The PDK used here is ASAP7 with modified .lib files: the timing, capacitance and power values were changed, while the .lef, .gds and wire RC files are unchanged. All results below are for the modified .lib, and differ from what the original PDK gives.

[src/rtl/bus_arbiter_rr.sv]
// bus_arbiter_rr: round-robin bus arbiter with watchdog and decode-error release
module bus_arbiter_rr #(
  parameter int masters = 2,
  parameter int timeout = 256
) (
  input  logic               CLK,
  input  logic               RESETn,
  input  logic [masters-1:0] REQUESTS,
  input  logic               LAST,
  input  logic               SELECT_ERROR,
  output logic [masters-1:0] BUS_GRANTS,
  output logic               BUS_BUSY,
  output logic               TIMEOUT,
  output logic               SELECT_ABORT
);
  localparam int pw = $clog2(masters);
  localparam int cw = $clog2(timeout);
  localparam logic [pw:0] M = (pw + 1)'(masters);
  localparam logic [cw-1:0] TMAX = cw'(timeout - 1);
  typedef enum logic [1:0] {IDLE, GRANT, RELEASE} state_t;
  state_t state, state_n;
  logic [pw-1:0] owner, owner_n, pointer, pointer_n, winner;
  logic [cw-1:0] count, count_n;
  logic [masters-1:0] rot;
  logic [pw:0] k, sum;
  logic exit;
  // requests rotated so bit 0 is the pointer position; lowest set bit wins
  always_comb begin
    rot = masters'({REQUESTS, REQUESTS} >> pointer);
    k = '0;
    for (int i = masters - 1; i >= 0; i--) if (rot[i]) k = (pw + 1)'(i);
    sum = {1'b0, pointer} + k;
    winner = pw'(sum >= M ? sum - M : sum);
  end
  always_comb begin
    exit = SELECT_ERROR || count == TMAX || LAST || !REQUESTS[owner];
    state_n = state;
    owner_n = owner;
    pointer_n = pointer;
    count_n = count;
    if (state == GRANT) begin
      state_n = exit ? RELEASE : GRANT;
      count_n = exit ? count : count + 1'b1;
    end else if (|REQUESTS) begin
      state_n = GRANT;
      owner_n = winner;
      pointer_n = {1'b0, winner} == M - 1'b1 ? '0 : winner + 1'b1;
      count_n = '0;
    end else state_n = IDLE;
  end
  always_ff @(posedge CLK or negedge RESETn) begin
    if (!RESETn) begin
      state <= IDLE;
      owner <= '0;
      pointer <= '0;
      count <= '0;
      BUS_GRANTS <= '0;
      BUS_BUSY <= 1'b0;
      TIMEOUT <= 1'b0;
      SELECT_ABORT <= 1'b0;
    end else begin
      state <= state_n;
      owner <= owner_n;
      pointer <= pointer_n;
      count <= count_n;
      BUS_GRANTS <= state_n == GRANT ? {{(masters - 1){1'b0}}, 1'b1} << owner_n : '0;
      BUS_BUSY <= state_n == GRANT;
      TIMEOUT <= state == GRANT && count == TMAX && !SELECT_ERROR;
      SELECT_ABORT <= state == GRANT && SELECT_ERROR;
    end
  end
endmodule

[config.mk]
export PLATFORM = asap7
export DESIGN_NAME = bus_arbiter_rr
export DESIGN_NICKNAME = d
export VERILOG_FILES = /design/src/rtl/bus_arbiter_rr.sv
export SDC_FILE = /design/constraint.sdc
export NUM_CORES = 1
export LEC_CHECK = 0
export BUFFER_PORTS_ARGS = -buffer_cell BUFx2_ASAP7_75t_R
export CORE_UTILIZATION = 57
export CORNER = WC
export DETAILED_ROUTE_END_ITERATION = 10
export GPL_ROUTABILITY_DRIVEN = 0
export MAX_ROUTING_LAYER = M5
export PLACE_DENSITY = 0.88
export SLEW_MARGIN = 20
export SYNTH_ARGS = -nofsm -noshare
export SYNTH_HDL_FRONTEND = slang
export SYNTH_SLANG_ARGS = --single-unit
export WC_NLDM_LIB_FILES = /design/modified/asap7sc7p5t_AO_RVT_SS_nldm_211120.lib /design/modified/asap7sc7p5t_INVBUF_RVT_SS_nldm_220122.lib /design/modified/asap7sc7p5t_OA_RVT_SS_nldm_211120.lib /design/modified/asap7sc7p5t_SIMPLE_RVT_SS_nldm_211120.lib /design/modified/asap7sc7p5t_SEQ_RVT_SS_nldm_220123.lib
[constraint.sdc]
# times in ps, capacitances in fF
create_clock -name CLK -period 555 [get_ports CLK]
set_clock_uncertainty 15 [all_clocks]
set_input_delay 111 -clock CLK [delete_from_list [all_inputs] [get_ports CLK]]
set_output_delay 111 -clock CLK [all_outputs]
set_load 0.5 [all_outputs]
[asap7_excerpts/config.mk]
# Some lines of asap7/config.mk
# The design's config.mk overrides what is set with ?=.
export DONT_USE_CELLS          = *x1p*_ASAP7* *xp*_ASAP7*
export DONT_USE_CELLS          += SDF* ICG*
export PLACE_DENSITY ?= 0.60
export MIN_ROUTING_LAYER       ?= M2
export MIN_CLK_ROUTING_LAYER   ?= M4
export MAX_ROUTING_LAYER       ?= M7
[asap7_excerpts/tech.lef]
# Some lines of asap7/lef/asap7_tech_1x_201209.lef
LAYER M1
  TYPE ROUTING ;
  DIRECTION VERTICAL ;
  PITCH 0.036 ;
  WIDTH 0.018 ;
END M1
LAYER M2
  TYPE ROUTING ;
  DIRECTION HORIZONTAL ;
  WIDTH 0.018 ;
  PITCH 0.045 0.036 ;
END M2
LAYER M3
  TYPE ROUTING ;
  DIRECTION VERTICAL ;
  PITCH 0.036 ;
  WIDTH 0.018 ;
END M3
LAYER M4
  TYPE ROUTING ;
  DIRECTION HORIZONTAL ;
  PITCH 0.048 ;
  WIDTH 0.024 ;
END M4
LAYER M5
  TYPE ROUTING ;
  DIRECTION VERTICAL ;
  PITCH 0.048 ;
  WIDTH 0.024 ;
END M5
LAYER M6
  TYPE ROUTING ;
  DIRECTION HORIZONTAL ;
  PITCH 0.064 ;
  WIDTH 0.032 ;
END M6
LAYER M7
  TYPE ROUTING ;
  DIRECTION VERTICAL ;
  PITCH 0.064 ;
  WIDTH 0.032 ;
  TYPE ROUTING ;
  DIRECTION VERTICAL ;
END M7
# Some lines of asap7/lef/asap7sc7p5t_28_R_1x_220121a.lef
SITE asap7sc7p5t
  CLASS CORE ;
  SIZE 0.054 BY 0.270 ;
END asap7sc7p5t
[asap7_excerpts/setRC.tcl]
# Some lines of asap7/setRC.tcl
# kohm/um and fF/um, for estimates until the routed wires are extracted.
set_layer_rc -layer M2 -resistance 4.62311E-02 -capacitance 1.84542E-01
set_layer_rc -layer M3 -resistance 3.63251E-02 -capacitance 1.53955E-01
set_layer_rc -layer M4 -resistance 2.03083E-02 -capacitance 1.89434E-01
set_layer_rc -layer M5 -resistance 1.93005E-02 -capacitance 1.71593E-01
set_layer_rc -layer M6 -resistance 1.18619E-02 -capacitance 1.76146E-01
set_layer_rc -layer M7 -resistance 1.25311E-02 -capacitance 1.47030E-01
set_wire_rc -signal -resistance 3.23151E-02 -capacitance 1.73323E-01
set_wire_rc -clock -resistance 5.13971E-02 -capacitance 1.44549E-01
[asap7_excerpts/modified/cells.lib]
/* modified .lib (not the original values) */
/* Excerpt of the modified library that the flow read. Cells: for some kinds of gate, the type with
   the most instances after synthesis. Some cells of the worst setup path after layout are included.
   Some of that path's arcs have their delay table, with only the index points near the path's slews
   and loads. Where several tables fit an arc's edges, the slowest sets its delay; tables that set
   no delay on this path are left out. The other tables are samples, cut to their first index
   points. Units and nominal conditions, the same in each file, are given once. Other cells,
   attributes and tables are omitted. */
/* /design/modified/asap7sc7p5t_AO_RVT_SS_nldm_211120.lib (modified) */
library (asap7sc7p5t_AO_RVT_SS_nldm_211120) {
  delay_model : table_lookup;
  capacitive_load_unit (1,ff);
  leakage_power_unit : "1pW";
  time_unit : "1ps";
  voltage_unit : "1V";
  input_threshold_pct_fall : 50;
  input_threshold_pct_rise : 50;
  nom_voltage : 0.63;
  output_threshold_pct_fall : 50;
  output_threshold_pct_rise : 50;
  slew_lower_threshold_pct_fall : 10;
  slew_lower_threshold_pct_rise : 10;
  slew_upper_threshold_pct_fall : 90;
  slew_upper_threshold_pct_rise : 90;
  lu_table_template (delay_template_7x7_x1) {
    variable_1 : input_net_transition;
    variable_2 : total_output_net_capacitance;
  }
  power_lut_template (power_template_7x7_x1) {
    variable_1 : input_transition_time;
    variable_2 : total_output_net_capacitance;
  }
  cell (AO21x1_ASAP7_75t_R) {
    area : 0.08748;
    leakage_power () {
      value : 2568.87;
    }
    pin (Y) {
      direction : output;
      function : "(A1 * A2) + (B)";
      internal_power () {
        related_pin : "B";
        when : "(!A1 * !A2)";
        rise_power (power_template_7x7_x1) {
          index_1 ("5, 10, 20");
          index_2 ("0.72, 1.44, 2.88");
          values ( \
            "0.102384, 0.105742, 0.108309", \
            "0.0994179, 0.102906, 0.105716", \
            "0.0939651, 0.0970518, 0.100547" \
          );
        }
      }
    }
    pin (A1) {
      direction : input;
      capacitance : 0.380734;
      rise_capacitance : 0.380734;
      fall_capacitance : 0.375224;
    }
    pin (A2) {
      direction : input;
      capacitance : 0.390906;
      rise_capacitance : 0.39073;
      fall_capacitance : 0.390906;
    }
    pin (B) {
      direction : input;
      capacitance : 0.391564;
      rise_capacitance : 0.388752;
      fall_capacitance : 0.391564;
    }
  }
  cell (AO221x1_ASAP7_75t_R) {
    area : 0.1458;
    pin (Y) {
      direction : output;
      function : "(A1 * A2) + (B1 * B2) + (C)";
      timing () {
        related_pin : "C";
        timing_sense : positive_unate;
        timing_type : combinational;
        when : "(A1 * !A2 * B1 * !B2)";
        cell_fall (delay_template_7x7_x1) {
          index_1 ("20, 40, 80");
          index_2 ("0.72, 1.44, 2.88");
          values ( \
            "42.1941, 47.0773, 55.0632", \
            "46.1089, 50.984, 58.9644", \
            "53.1272, 58.1725, 66.2139" \
          );
        }
      }
    }
    pin (A1) {
      direction : input;
      capacitance : 0.323495;
      rise_capacitance : 0.321396;
      fall_capacitance : 0.323495;
    }
    pin (A2) {
      direction : input;
      capacitance : 0.299454;
      rise_capacitance : 0.298782;
      fall_capacitance : 0.299454;
    }
    pin (B1) {
      direction : input;
      capacitance : 0.357905;
      rise_capacitance : 0.357823;
      fall_capacitance : 0.357905;
    }
    pin (B2) {
      direction : input;
      capacitance : 0.333785;
      rise_capacitance : 0.333785;
      fall_capacitance : 0.330758;
    }
    pin (C) {
      direction : input;
      capacitance : 0.331442;
      rise_capacitance : 0.328342;
      fall_capacitance : 0.331442;
    }
  }
}
/* /design/modified/asap7sc7p5t_INVBUF_RVT_SS_nldm_220122.lib (modified) */
library (asap7sc7p5t_INVBUF_RVT_SS_nldm_211120) {
  lu_table_template (delay_template_7x7_x1) {
    variable_1 : input_net_transition;
    variable_2 : total_output_net_capacitance;
  }
  power_lut_template (power_template_7x7_x1) {
    variable_1 : input_transition_time;
    variable_2 : total_output_net_capacitance;
  }
  cell (BUFx2_ASAP7_75t_R) {
    area : 0.0729;
    leakage_power () {
      value : 4035.83;
    }
    pin (Y) {
      direction : output;
      function : "A";
      timing () {
        related_pin : "A";
        timing_sense : positive_unate;
        timing_type : combinational;
        cell_rise (delay_template_7x7_x1) {
          index_1 ("5, 10, 20");
          index_2 ("1.44, 2.88");
          values ( \
            "21.7223, 26.4373", \
            "23.4107, 28.1468", \
            "26.6083, 31.3017" \
          );
        }
      }
    }
    pin (A) {
      direction : input;
      capacitance : 0.44572;
      rise_capacitance : 0.44572;
      fall_capacitance : 0.44561;
    }
  }
  cell (INVx1_ASAP7_75t_R) {
    area : 0.04374;
    leakage_power () {
      value : 1279.96;
    }
    pin (Y) {
      direction : output;
      function : "!A";
      timing () {
        related_pin : "A";
        timing_sense : negative_unate;
        timing_type : combinational;
        cell_rise (delay_template_7x7_x1) {
          index_1 ("5, 10, 20");
          index_2 ("0.72, 1.44, 2.88");
          values ( \
            "9.93603, 14.6233, 23.8787", \
            "11.7055, 16.4251, 25.6911", \
            "15.21, 20.0288, 29.3156" \
          );
        }
      }
      internal_power () {
        related_pin : "A";
        rise_power (power_template_7x7_x1) {
          index_1 ("5, 10");
          index_2 ("0.72, 1.44, 2.88");
          values ( \
            "0.0776615, 0.0788604, 0.0797127", \
            "0.0754415, 0.0771503, 0.078155" \
          );
        }
      }
    }
    pin (A) {
      direction : input;
      capacitance : 0.480376;
      rise_capacitance : 0.480376;
      fall_capacitance : 0.479833;
    }
  }
}
/* /design/modified/asap7sc7p5t_OA_RVT_SS_nldm_211120.lib (modified) */
library (asap7sc7p5t_OA_RVT_SS_nldm_211120) {
  lu_table_template (delay_template_7x7_x1) {
    variable_1 : input_net_transition;
    variable_2 : total_output_net_capacitance;
  }
  cell (OA211x2_ASAP7_75t_R) {
    area : 0.11664;
    pin (Y) {
      direction : output;
      function : "(A1 * B * C) + (A2 * B * C)";
      timing () {
        related_pin : "B";
        timing_sense : positive_unate;
        timing_type : combinational;
        when : "(A1 * A2 * C)";
        cell_fall (delay_template_7x7_x1) {
          index_1 ("20, 40, 80");
          index_2 ("1.44, 2.88");
          values ( \
            "71.9644, 79.7428", \
            "80.7449, 88.518", \
            "99.7465, 107.314" \
          );
        }
      }
    }
    pin (A1) {
      direction : input;
      capacitance : 0.325813;
      rise_capacitance : 0.324039;
      fall_capacitance : 0.325813;
    }
    pin (A2) {
      direction : input;
      capacitance : 0.34661;
      rise_capacitance : 0.34661;
      fall_capacitance : 0.346286;
    }
    pin (B) {
      direction : input;
      capacitance : 0.262758;
      rise_capacitance : 0.262758;
      fall_capacitance : 0.259153;
    }
    pin (C) {
      direction : input;
      capacitance : 0.270112;
      rise_capacitance : 0.270112;
      fall_capacitance : 0.265154;
    }
  }
  cell (OA31x2_ASAP7_75t_R) {
    area : 0.2187;
    leakage_power () {
      value : 7341.51;
    }
    pin (Y) {
      direction : output;
      function : "(A1 * B1) + (A2 * B1) + (A3 * B1)";
    }
    pin (A1) {
      direction : input;
      capacitance : 0.591228;
      rise_capacitance : 0.584063;
      fall_capacitance : 0.591228;
    }
    pin (A2) {
      direction : input;
      capacitance : 0.594294;
      rise_capacitance : 0.58879;
      fall_capacitance : 0.594294;
    }
    pin (A3) {
      direction : input;
      capacitance : 0.722945;
      rise_capacitance : 0.722945;
      fall_capacitance : 0.720684;
    }
    pin (B1) {
      direction : input;
      capacitance : 0.335634;
      rise_capacitance : 0.335634;
      fall_capacitance : 0.331529;
    }
  }
}
/* /design/modified/asap7sc7p5t_SIMPLE_RVT_SS_nldm_211120.lib (modified) */
library (asap7sc7p5t_SIMPLE_RVT_SS_nldm_211120) {
  lu_table_template (delay_template_7x7_x1) {
    variable_1 : input_net_transition;
    variable_2 : total_output_net_capacitance;
  }
  cell (AND3x1_ASAP7_75t_R) {
    area : 0.08748;
    leakage_power () {
      value : 4176.61;
    }
    pin (Y) {
      direction : output;
      function : "(A * B * C)";
    }
    pin (A) {
      direction : input;
      capacitance : 0.444421;
      rise_capacitance : 0.443107;
      fall_capacitance : 0.444421;
    }
    pin (B) {
      direction : input;
      capacitance : 0.414018;
      rise_capacitance : 0.414018;
      fall_capacitance : 0.406607;
    }
    pin (C) {
      direction : input;
      capacitance : 0.413378;
      rise_capacitance : 0.413378;
      fall_capacitance : 0.404535;
    }
  }
  cell (AND4x2_ASAP7_75t_R) {
    area : 0.11664;
    pin (Y) {
      direction : output;
      function : "(A * B * C * D)";
      timing () {
        related_pin : "B";
        timing_sense : positive_unate;
        timing_type : combinational;
        cell_fall (delay_template_7x7_x1) {
          index_1 ("10, 20");
          index_2 ("2.88, 5.76");
          values ( \
            "25.6165, 31.8455", \
            "28.6098, 34.8458" \
          );
        }
      }
    }
    pin (A) {
      direction : input;
      capacitance : 0.447054;
      rise_capacitance : 0.446722;
      fall_capacitance : 0.447054;
    }
    pin (B) {
      direction : input;
      capacitance : 0.413217;
      rise_capacitance : 0.413217;
      fall_capacitance : 0.405493;
    }
    pin (C) {
      direction : input;
      capacitance : 0.410278;
      rise_capacitance : 0.410278;
      fall_capacitance : 0.401819;
    }
    pin (D) {
      direction : input;
      capacitance : 0.424593;
      rise_capacitance : 0.424593;
      fall_capacitance : 0.415173;
    }
  }
  cell (NAND2x1_ASAP7_75t_R) {
    area : 0.08748;
    leakage_power () {
      value : 1489.05;
    }
    pin (Y) {
      direction : output;
      function : "(!A) + (!B)";
      timing () {
        related_pin : "A";
        timing_sense : negative_unate;
        timing_type : combinational;
        cell_rise (delay_template_7x7_x1) {
          index_1 ("5, 10");
          index_2 ("0.72, 1.44");
          values ( \
            "18.7193, 24.6549", \
            "20.7755, 26.7621" \
          );
        }
      }
    }
    pin (A) {
      direction : input;
      capacitance : 0.63818;
      rise_capacitance : 0.63818;
      fall_capacitance : 0.61577;
    }
    pin (B) {
      direction : input;
      capacitance : 0.637866;
      rise_capacitance : 0.637803;
      fall_capacitance : 0.637866;
    }
  }
  cell (NOR2x1_ASAP7_75t_R) {
    area : 0.08748;
    leakage_power () {
      value : 2637.43;
    }
    pin (Y) {
      direction : output;
      function : "(!A * !B)";
      timing () {
        related_pin : "A";
        timing_sense : negative_unate;
        timing_type : combinational;
        cell_rise (delay_template_7x7_x1) {
          index_1 ("5, 10, 20");
          index_2 ("0.72, 1.44, 2.88");
          values ( \
            "13.9447, 18.5948, 27.7935", \
            "15.5768, 20.2614, 29.4979", \
            "18.4022, 23.1218, 32.4145" \
          );
        }
      }
    }
    pin (A) {
      direction : input;
      capacitance : 0.817978;
      rise_capacitance : 0.79439;
      fall_capacitance : 0.817978;
    }
    pin (B) {
      direction : input;
      capacitance : 0.831419;
      rise_capacitance : 0.831419;
      fall_capacitance : 0.82992;
    }
  }
  cell (OR4x1_ASAP7_75t_R) {
    area : 0.10206;
    leakage_power () {
      value : 2107.22;
    }
    pin (Y) {
      direction : output;
      function : "(A) + (B) + (C) + (D)";
      timing () {
        related_pin : "A";
        timing_sense : positive_unate;
        timing_type : combinational;
        cell_fall (delay_template_7x7_x1) {
          index_1 ("40, 80");
          index_2 ("1.44, 2.88, 5.76");
          values ( \
            "61.6269, 71.4107, 87.6317", \
            "71.4999, 81.4399, 97.7023" \
          );
        }
      }
    }
    pin (A) {
      direction : input;
      capacitance : 0.44319;
      rise_capacitance : 0.44319;
      fall_capacitance : 0.440936;
    }
    pin (B) {
      direction : input;
      capacitance : 0.407904;
      rise_capacitance : 0.402785;
      fall_capacitance : 0.407904;
    }
    pin (C) {
      direction : input;
      capacitance : 0.404682;
      rise_capacitance : 0.398358;
      fall_capacitance : 0.404682;
    }
    pin (D) {
      direction : input;
      capacitance : 0.419957;
      rise_capacitance : 0.412233;
      fall_capacitance : 0.419957;
    }
  }
  cell (TIEHIx1_ASAP7_75t_R) {
    area : 0.04374;
    leakage_power () {
      value : 2.86644;
    }
    pin (H) {
      direction : output;
      function : "1";
    }
  }
}
/* /design/modified/asap7sc7p5t_SEQ_RVT_SS_nldm_220123.lib (modified) */
library (asap7sc7p5t_SEQ_RVT_SS_nldm_220123) {
  lu_table_template (delay_template_7x7) {
    variable_1 : input_net_transition;
    variable_2 : total_output_net_capacitance;
  }
  power_lut_template (passive_power_template_7x1) {
    variable_1 : input_transition_time;
  }
  cell (DFFASRHQNx1_ASAP7_75t_R) {
    area : 0.37908;
    leakage_power () {
      value : 7167.86;
    }
    pin (QN) {
      direction : output;
      function : "IQN";
      timing () {
        related_pin : "CLK";
        timing_sense : non_unate;
        timing_type : rising_edge;
        cell_fall (delay_template_7x7) {
          index_1 ("10, 20, 40, 80");
          index_2 ("1.44, 2.88");
          values ( \
            "113.524, 131.13", \
            "118.085, 135.697", \
            "126.646, 144.27", \
            "140.351, 157.976" \
          );
        }
      }
    }
    pin (CLK) {
      direction : input;
      capacitance : 0.338506;
      rise_capacitance : 0.338506;
      fall_capacitance : 0.338049;
      internal_power () {
        when : "(!D * !RESETN * !SETN * !QN)";
        rise_power (passive_power_template_7x1) {
          index_1 ("5, 10");
          values ( \
            "0.241986, 0.240193" \
          );
        }
      }
    }
    pin (D) {
      direction : input;
      capacitance : 0.411693;
      rise_capacitance : 0.411693;
      fall_capacitance : 0.406921;
    }
    pin (RESETN) {
      direction : input;
      capacitance : 0.54914;
      rise_capacitance : 0.54914;
      fall_capacitance : 0.546831;
    }
    pin (SETN) {
      direction : input;
      capacitance : 0.8006;
      rise_capacitance : 0.8006;
      fall_capacitance : 0.800202;
    }
    ff (IQN,IQNN) {
      clear : "!SETN";
      clocked_on : "CLK";
      next_state : "!D";
      preset : "!RESETN";
    }
  }
}
# results with the modified .lib
Yosys cells after proc, flatten, opt, wreduce, memory -nomap -nowiden. Cells that the tools add are included.

Word-level logic and storage cells: 48. Input bits: 6. Output and inout bits: 5. Register bits after elaboration: 17.

Reduce and logical (&&, ||, !) cells: 12. Magnitude comparators: 2. Equal/unequal tests: 4. Bitwise gates (word level): 1. Add/subtract/negate cells: 4. Shift operators: 2. Mux-type cells: 15.

Operators by type and width (number): two-way mux 8 bit (3); two-way mux 1 bit (9); adder 8 x 1 -> 8 bit (second input constant) (1); == test 8 bit (second input constant) (1); two-way mux 2 bit (3); == test 2 x 1 -> 1 bit (second input constant) (2); AND reduction 2 bit (2); >> shifter 4 x 1 -> 2 bit (1); logical AND 1 bit (3); logical OR 1 bit (3); adder 1 x 1 -> 2 bit (1); greater-or-equal comparator 2 bit (second input constant) (1); zero test 1 bit (2); less-than comparator 1 x 2 -> 1 bit (second input constant) (1); != test 2 bit (second input constant) (1); nonzero test 2 bit (1); OR reduction 2 bit (1); << shifter 1 x 1 -> 2 bit (first input constant) (1); adder 1 bit (second input constant) (1); inverter 1 bit (1); subtractor 1 bit (second input constant) (1).

Longest topological paths before layout.
Word-level depth: 10. Mapped depth: 7.

Least setup slack after synthesis. Ideal clock, no wire load.

Kind: reg2reg. Start point: register count[0]. End point: register count[5]. Cell stages (with the launch flop): 7. Data arrival time: 397.9 ps. Path slack: 129.4 ps. Required time: 527.3 ps. Period minus slack after synthesis: 425.6 ps. Setup time: 12.7 ps. Cells stage by stage: DFFASRHQNx1 > OR4x1 > OR2x2 > AND4x2 > OA211x2 > AO221x1 > BUFx6f.

Word-level cells in the longest chain between the ends: 6. Elaborated cells on any way between the ends: 9.

Ends and longest elaborated chain: from (decl) (RTL line 23) `logic [cw-1:0] count, count_n;`; from (signal assigned) (RTL line 65) `count <= count_n;`; branches (longest 6 deep; another with adder 8 x 1 -> 8 bit).

Several ways; the timed one is not identified. The select of a mux whose other input is x is not followed. A chain may end at the register's enable or synchronous reset.

Final worst setup path. Same ends and word-level chain as after synthesis.

Use of the excerpt's cells after synthesis.
Instances and area: INVx1 (number 20, total area 0.875 µm²); DFFASRHQNx1 (number 16, total area 6.065 µm²); AO21x1 (number 12, total area 1.050 µm²); BUFx2 (number 10, total area 0.729 µm²); AND3x1 (number 8, total area 0.700 µm²); NOR2x1 (number 6, total area 0.525 µm²); OR4x1 (number 3, total area 0.306 µm²); AO221x1 (number 2, total area 0.292 µm²); OA31x2 (number 1, total area 0.219 µm²); AND4x2 (number 1, total area 0.117 µm²); OA211x2 (number 1, total area 0.117 µm²); NAND2x1 (number 1, total area 0.087 µm²); TIEHIx1 (number 1, total area 0.044 µm²); types not in the excerpt (9) (number 15, total area 1.560 µm²); total (number 97, total area 12.685 µm²).

Slew, load and delay along the final worst setup path. Loads are pin plus wire capacitance. Wire resistance can move a delay away from a plain table lookup.

Kind: reg2reg. Clock arrival at the launching flip-flop: 52.5 ps.

Arcs: DFFASRHQNx1 (timing arc CLK->QN, edge in and out rise->fall, input wire delay 0.0 ps, slew at the input 31.2 ps, fanout 5, output load 2.86 fF, arc delay 140.2 ps); OR4x1 (timing arc A->Y, edge in and out fall->fall, input wire delay 0.1 ps, slew at the input 74.3 ps, fanout 7, output load 3.82 fF, arc delay 85.1 ps); OR2x2 (timing arc A->Y, edge in and out fall->fall, input wire delay 0.3 ps, slew at the input 54.3 ps, fanout 3, output load 1.53 fF, arc delay 46.0 ps); AND4x2 (timing arc B->Y, edge in and out fall->fall, input wire delay 0.1 ps, slew at the input 18.1 ps, fanout 12, output load 5.62 fF, arc delay 33.8 ps); OA211x2 (timing arc B->Y, edge in and out fall->fall, input wire delay 0.4 ps, slew at the input 28.8 ps, fanout 1, output load 0.47 fF, arc delay 70.6 ps); AO221x1 (timing arc C->Y, edge in and out fall->fall, input wire delay 0.0 ps, slew at the input 24.3 ps, fanout 1, output load 0.58 fF, arc delay 42.1 ps).

Data arrival time: 471.1 ps. Required time: 589.8 ps. Path slack: 118.7 ps.

# results with the modified .lib
==> metrics.csv <==
metric;value;unit
status;complete, no violations;
syn_inst;97;
grt_pass1_wl;334;um
cp-end-kind;flop;
dieArea;45.1;um2
drive_gt1_share;20.0;%
yosysWarnings;1;
period_needed;436;ps
hp-class;in2async;
m3_usage;12.5;%
hold_ws;26.1;ps
fin_nets;122;
drc;0;
synth-async-reset-ratio;100;%
port-buffer-count;10;
cts_resized;0;
cp-start-kind;flop;
ir_worst_vdd;1.98;mV
hpwl;146;um
clkLatencyLatePin;53;ps
drt_wl_total;189;um
yosysTopAreaCell;DFFASRHQNx1;
fp.dieW;6.72;um
regToRegEndpoint;count[5];
seq_area;6.07;um2
cp.arrival;471;ps
coreArea;21.3;um2
fmax;2290;MHz
grt_pass1_vias;830;
max_cap_violations;0;
syn_to_final_growth;14.9;%
fill_cells;99;
maxSlewHeadroom;75.9;%
dieHeight;6.72;um
cts_setup_buffers;0;
ant_nets;0;
synth.distinct_cells;22;
path_cells;OR4x1, OR2x2, AND4x2, OA211x2, AO221x1;
synth_common_cells;INVx1 (20), DFFASRHQNx1 (16), AO21x1 (12);
startpoint;count[0];
worstSetupPathDepth;5;
grt_busiest_layer;M3;
crit_slowest_cell;DFFASRHQNx1;
cts_tree;built;
grt_overflow;0;
cts-root-buf;BUFx2;
worstPathRequired;590;ps
setup-tns-final;0;ps
power_density;5550;nW/um2
numCtsBuffers;3;
gr-usage-m4;2.14;%
leakage;248;nW
yosysSeqAreaShare;47.8;%
postCtsHoldBufs;0;
crit_fanout;12;
wl_per_cell;1.27;um
worst_pin_slew;77.0;ps
vias_per_cell;5.67;
synthTopCellsByArea;DFFASRHQNx1 (48%), AO21x1 (8.3%), INVx1 (6.9%);
netlist_area;12.7;um2
drt-pass1-iter-count;3;
drt_iter0_drc;41;
yosysTopAreaCellShare;47.8;%
path_delay_family;simple AND/OR/NAND/NOR gates;
finalSetupViolations;0;
reg2reg_depth;5;
max_stage_delay;140;ps
synth_ff_type;DFFASRHQNx1;
ctsLongestPathBuffers;2;
r2r_slack;119;ps
initial_utilization;59.5;%
cts.sinks;16;
worstSetupPathType;reg2reg;
cts_max_level;1;
rows;17;
use_m2;11.9;%
synth_seq_cells;16;
synthMostInstantiatedCell;INVx1;
grt_usage;7.82;%
hold_viol;0;
vias;845;
fin_crit_sh;78.6;%
syn-mean-instance-area;0.131;um2
grt_max_degree;17;
critPathBufInv;0;
rsz0062_at_grt;no;
n_antenna_cell;0;
pin_count;11;
drv_slew;0;
multi_input_area;4.83;um2
path_clk_slew;33;ps
r2r_start;count[0];
setup.worst_path.end;count[5];
==> where the power goes <==
group          switching, mW  internal, mW
registers            0.00380        0.0318
logic                 0.0137        0.0165
clock network        0.00683       0.00805
==> worst min-delay path by stage <==
| stage | start | cells after the start | slack (ps) | endpoint |
|---|---|---|---|---|
| CTS | RESETn | 1 | 27 | count[6] |
| global placement | RESETn | 1 | 95 | count[4] |
| global route | RESETn | 1 | 22 | count[6] |
| detailed placement | RESETn | 1 | 95 | count[5] |
| finish | RESETn | 1 | 26 | count[6] |
| floorplan | RESETn | 0 | 61 | BUS_BUSY |
==> final cells by class <==
| cell class | count | share of cell area (%) |
|---|---|---|
| Tap cell | 34 | 6.80 |
| Timing Repair Buffer | 10 | 5.00 |
| Multi-Input combinational cell | 49 | 33.1 |
| Tie cell | 16 | 4.80 |
| Sequential cell | 16 | 41.6 |
| Clock buffer | 4 | 2.70 |
| Inverter | 20 | 6.00 |
==> per-layer routing <==
layer,wire (um),vias up,share of wire [%]
M7,0,-,0
M6,0,0,0
M4,19,11,10
M1,-,330,-
M3,101,56,53
M2,61,448,32
M5,7,0,3.7
==> stage by stage <==
step / area (um2) / setup slack (ps) / util (%) / total power [mW] / cells
3_5_place_dp: 14.2 / 120 / 66.6 / 0.0662 / 145
5_1_grt: 14.6 / 103 / 68.4 / 0.0841 / 149
3_3_place_gp: 14.2 / 130 / 66.6 / 0.0656 / 145
4_1_cts: 14.6 / 119 / 68.4 / 0.0810 / 149
6_report: 14.6 / 119 / 68.4 / 0.0810 / 149
2_1_floorplan: 13.3 / 129 / - / 0.0618 / 112
==> flip-flops by register name, summed over array words and instances, names as in the netlist <==
| signal | flops |
|---|---|
| pointer | 1 |
| BUS_BUSY | 1 |
| state | 1 |
| count | 8 |
| owner | 1 |
| SELECT_ABORT | 1 |
| TIMEOUT | 1 |
| BUS_GRANTS | 2 |
==> worst reg2reg max path: stages, from the launching register on <==
cell	delay, ps
DFFASRHQNx1	140
OR4x1	85
OR2x2	46
AND4x2	34
OA211x2	71
AO221x1	42
==> cells by family after synthesis <==
kind of cell           after synthesis  share of synthesized area, %
buffers and inverters               31                          13.8
AND/OR/NAND/NOR                     28                          20.0
AO/OA/AOI/OAI                       21                          18.0
flip-flops                          16                          47.8
other                                1                         0.345
==> layout by cell type, fill, tap and decap left out, types with 2 or more instances in the layout <==
| master | n |
|---|---|
| OR4x1 | 3 |
| OR3x1 | 2 |
| AND2x2 | 5 |
| AO32x1 | 2 |
| INVx1 | 20 |
| NOR2x1 | 6 |
| AND3x1 | 8 |
| AO21x1 | 12 |
| DFFASRHQNx1 | 16 |
| BUFx2 | 13 |
| AO221x1 | 2 |
| TIEHIx1 | 16 |
Note: power is estimated with default switching activity, not from simulation.
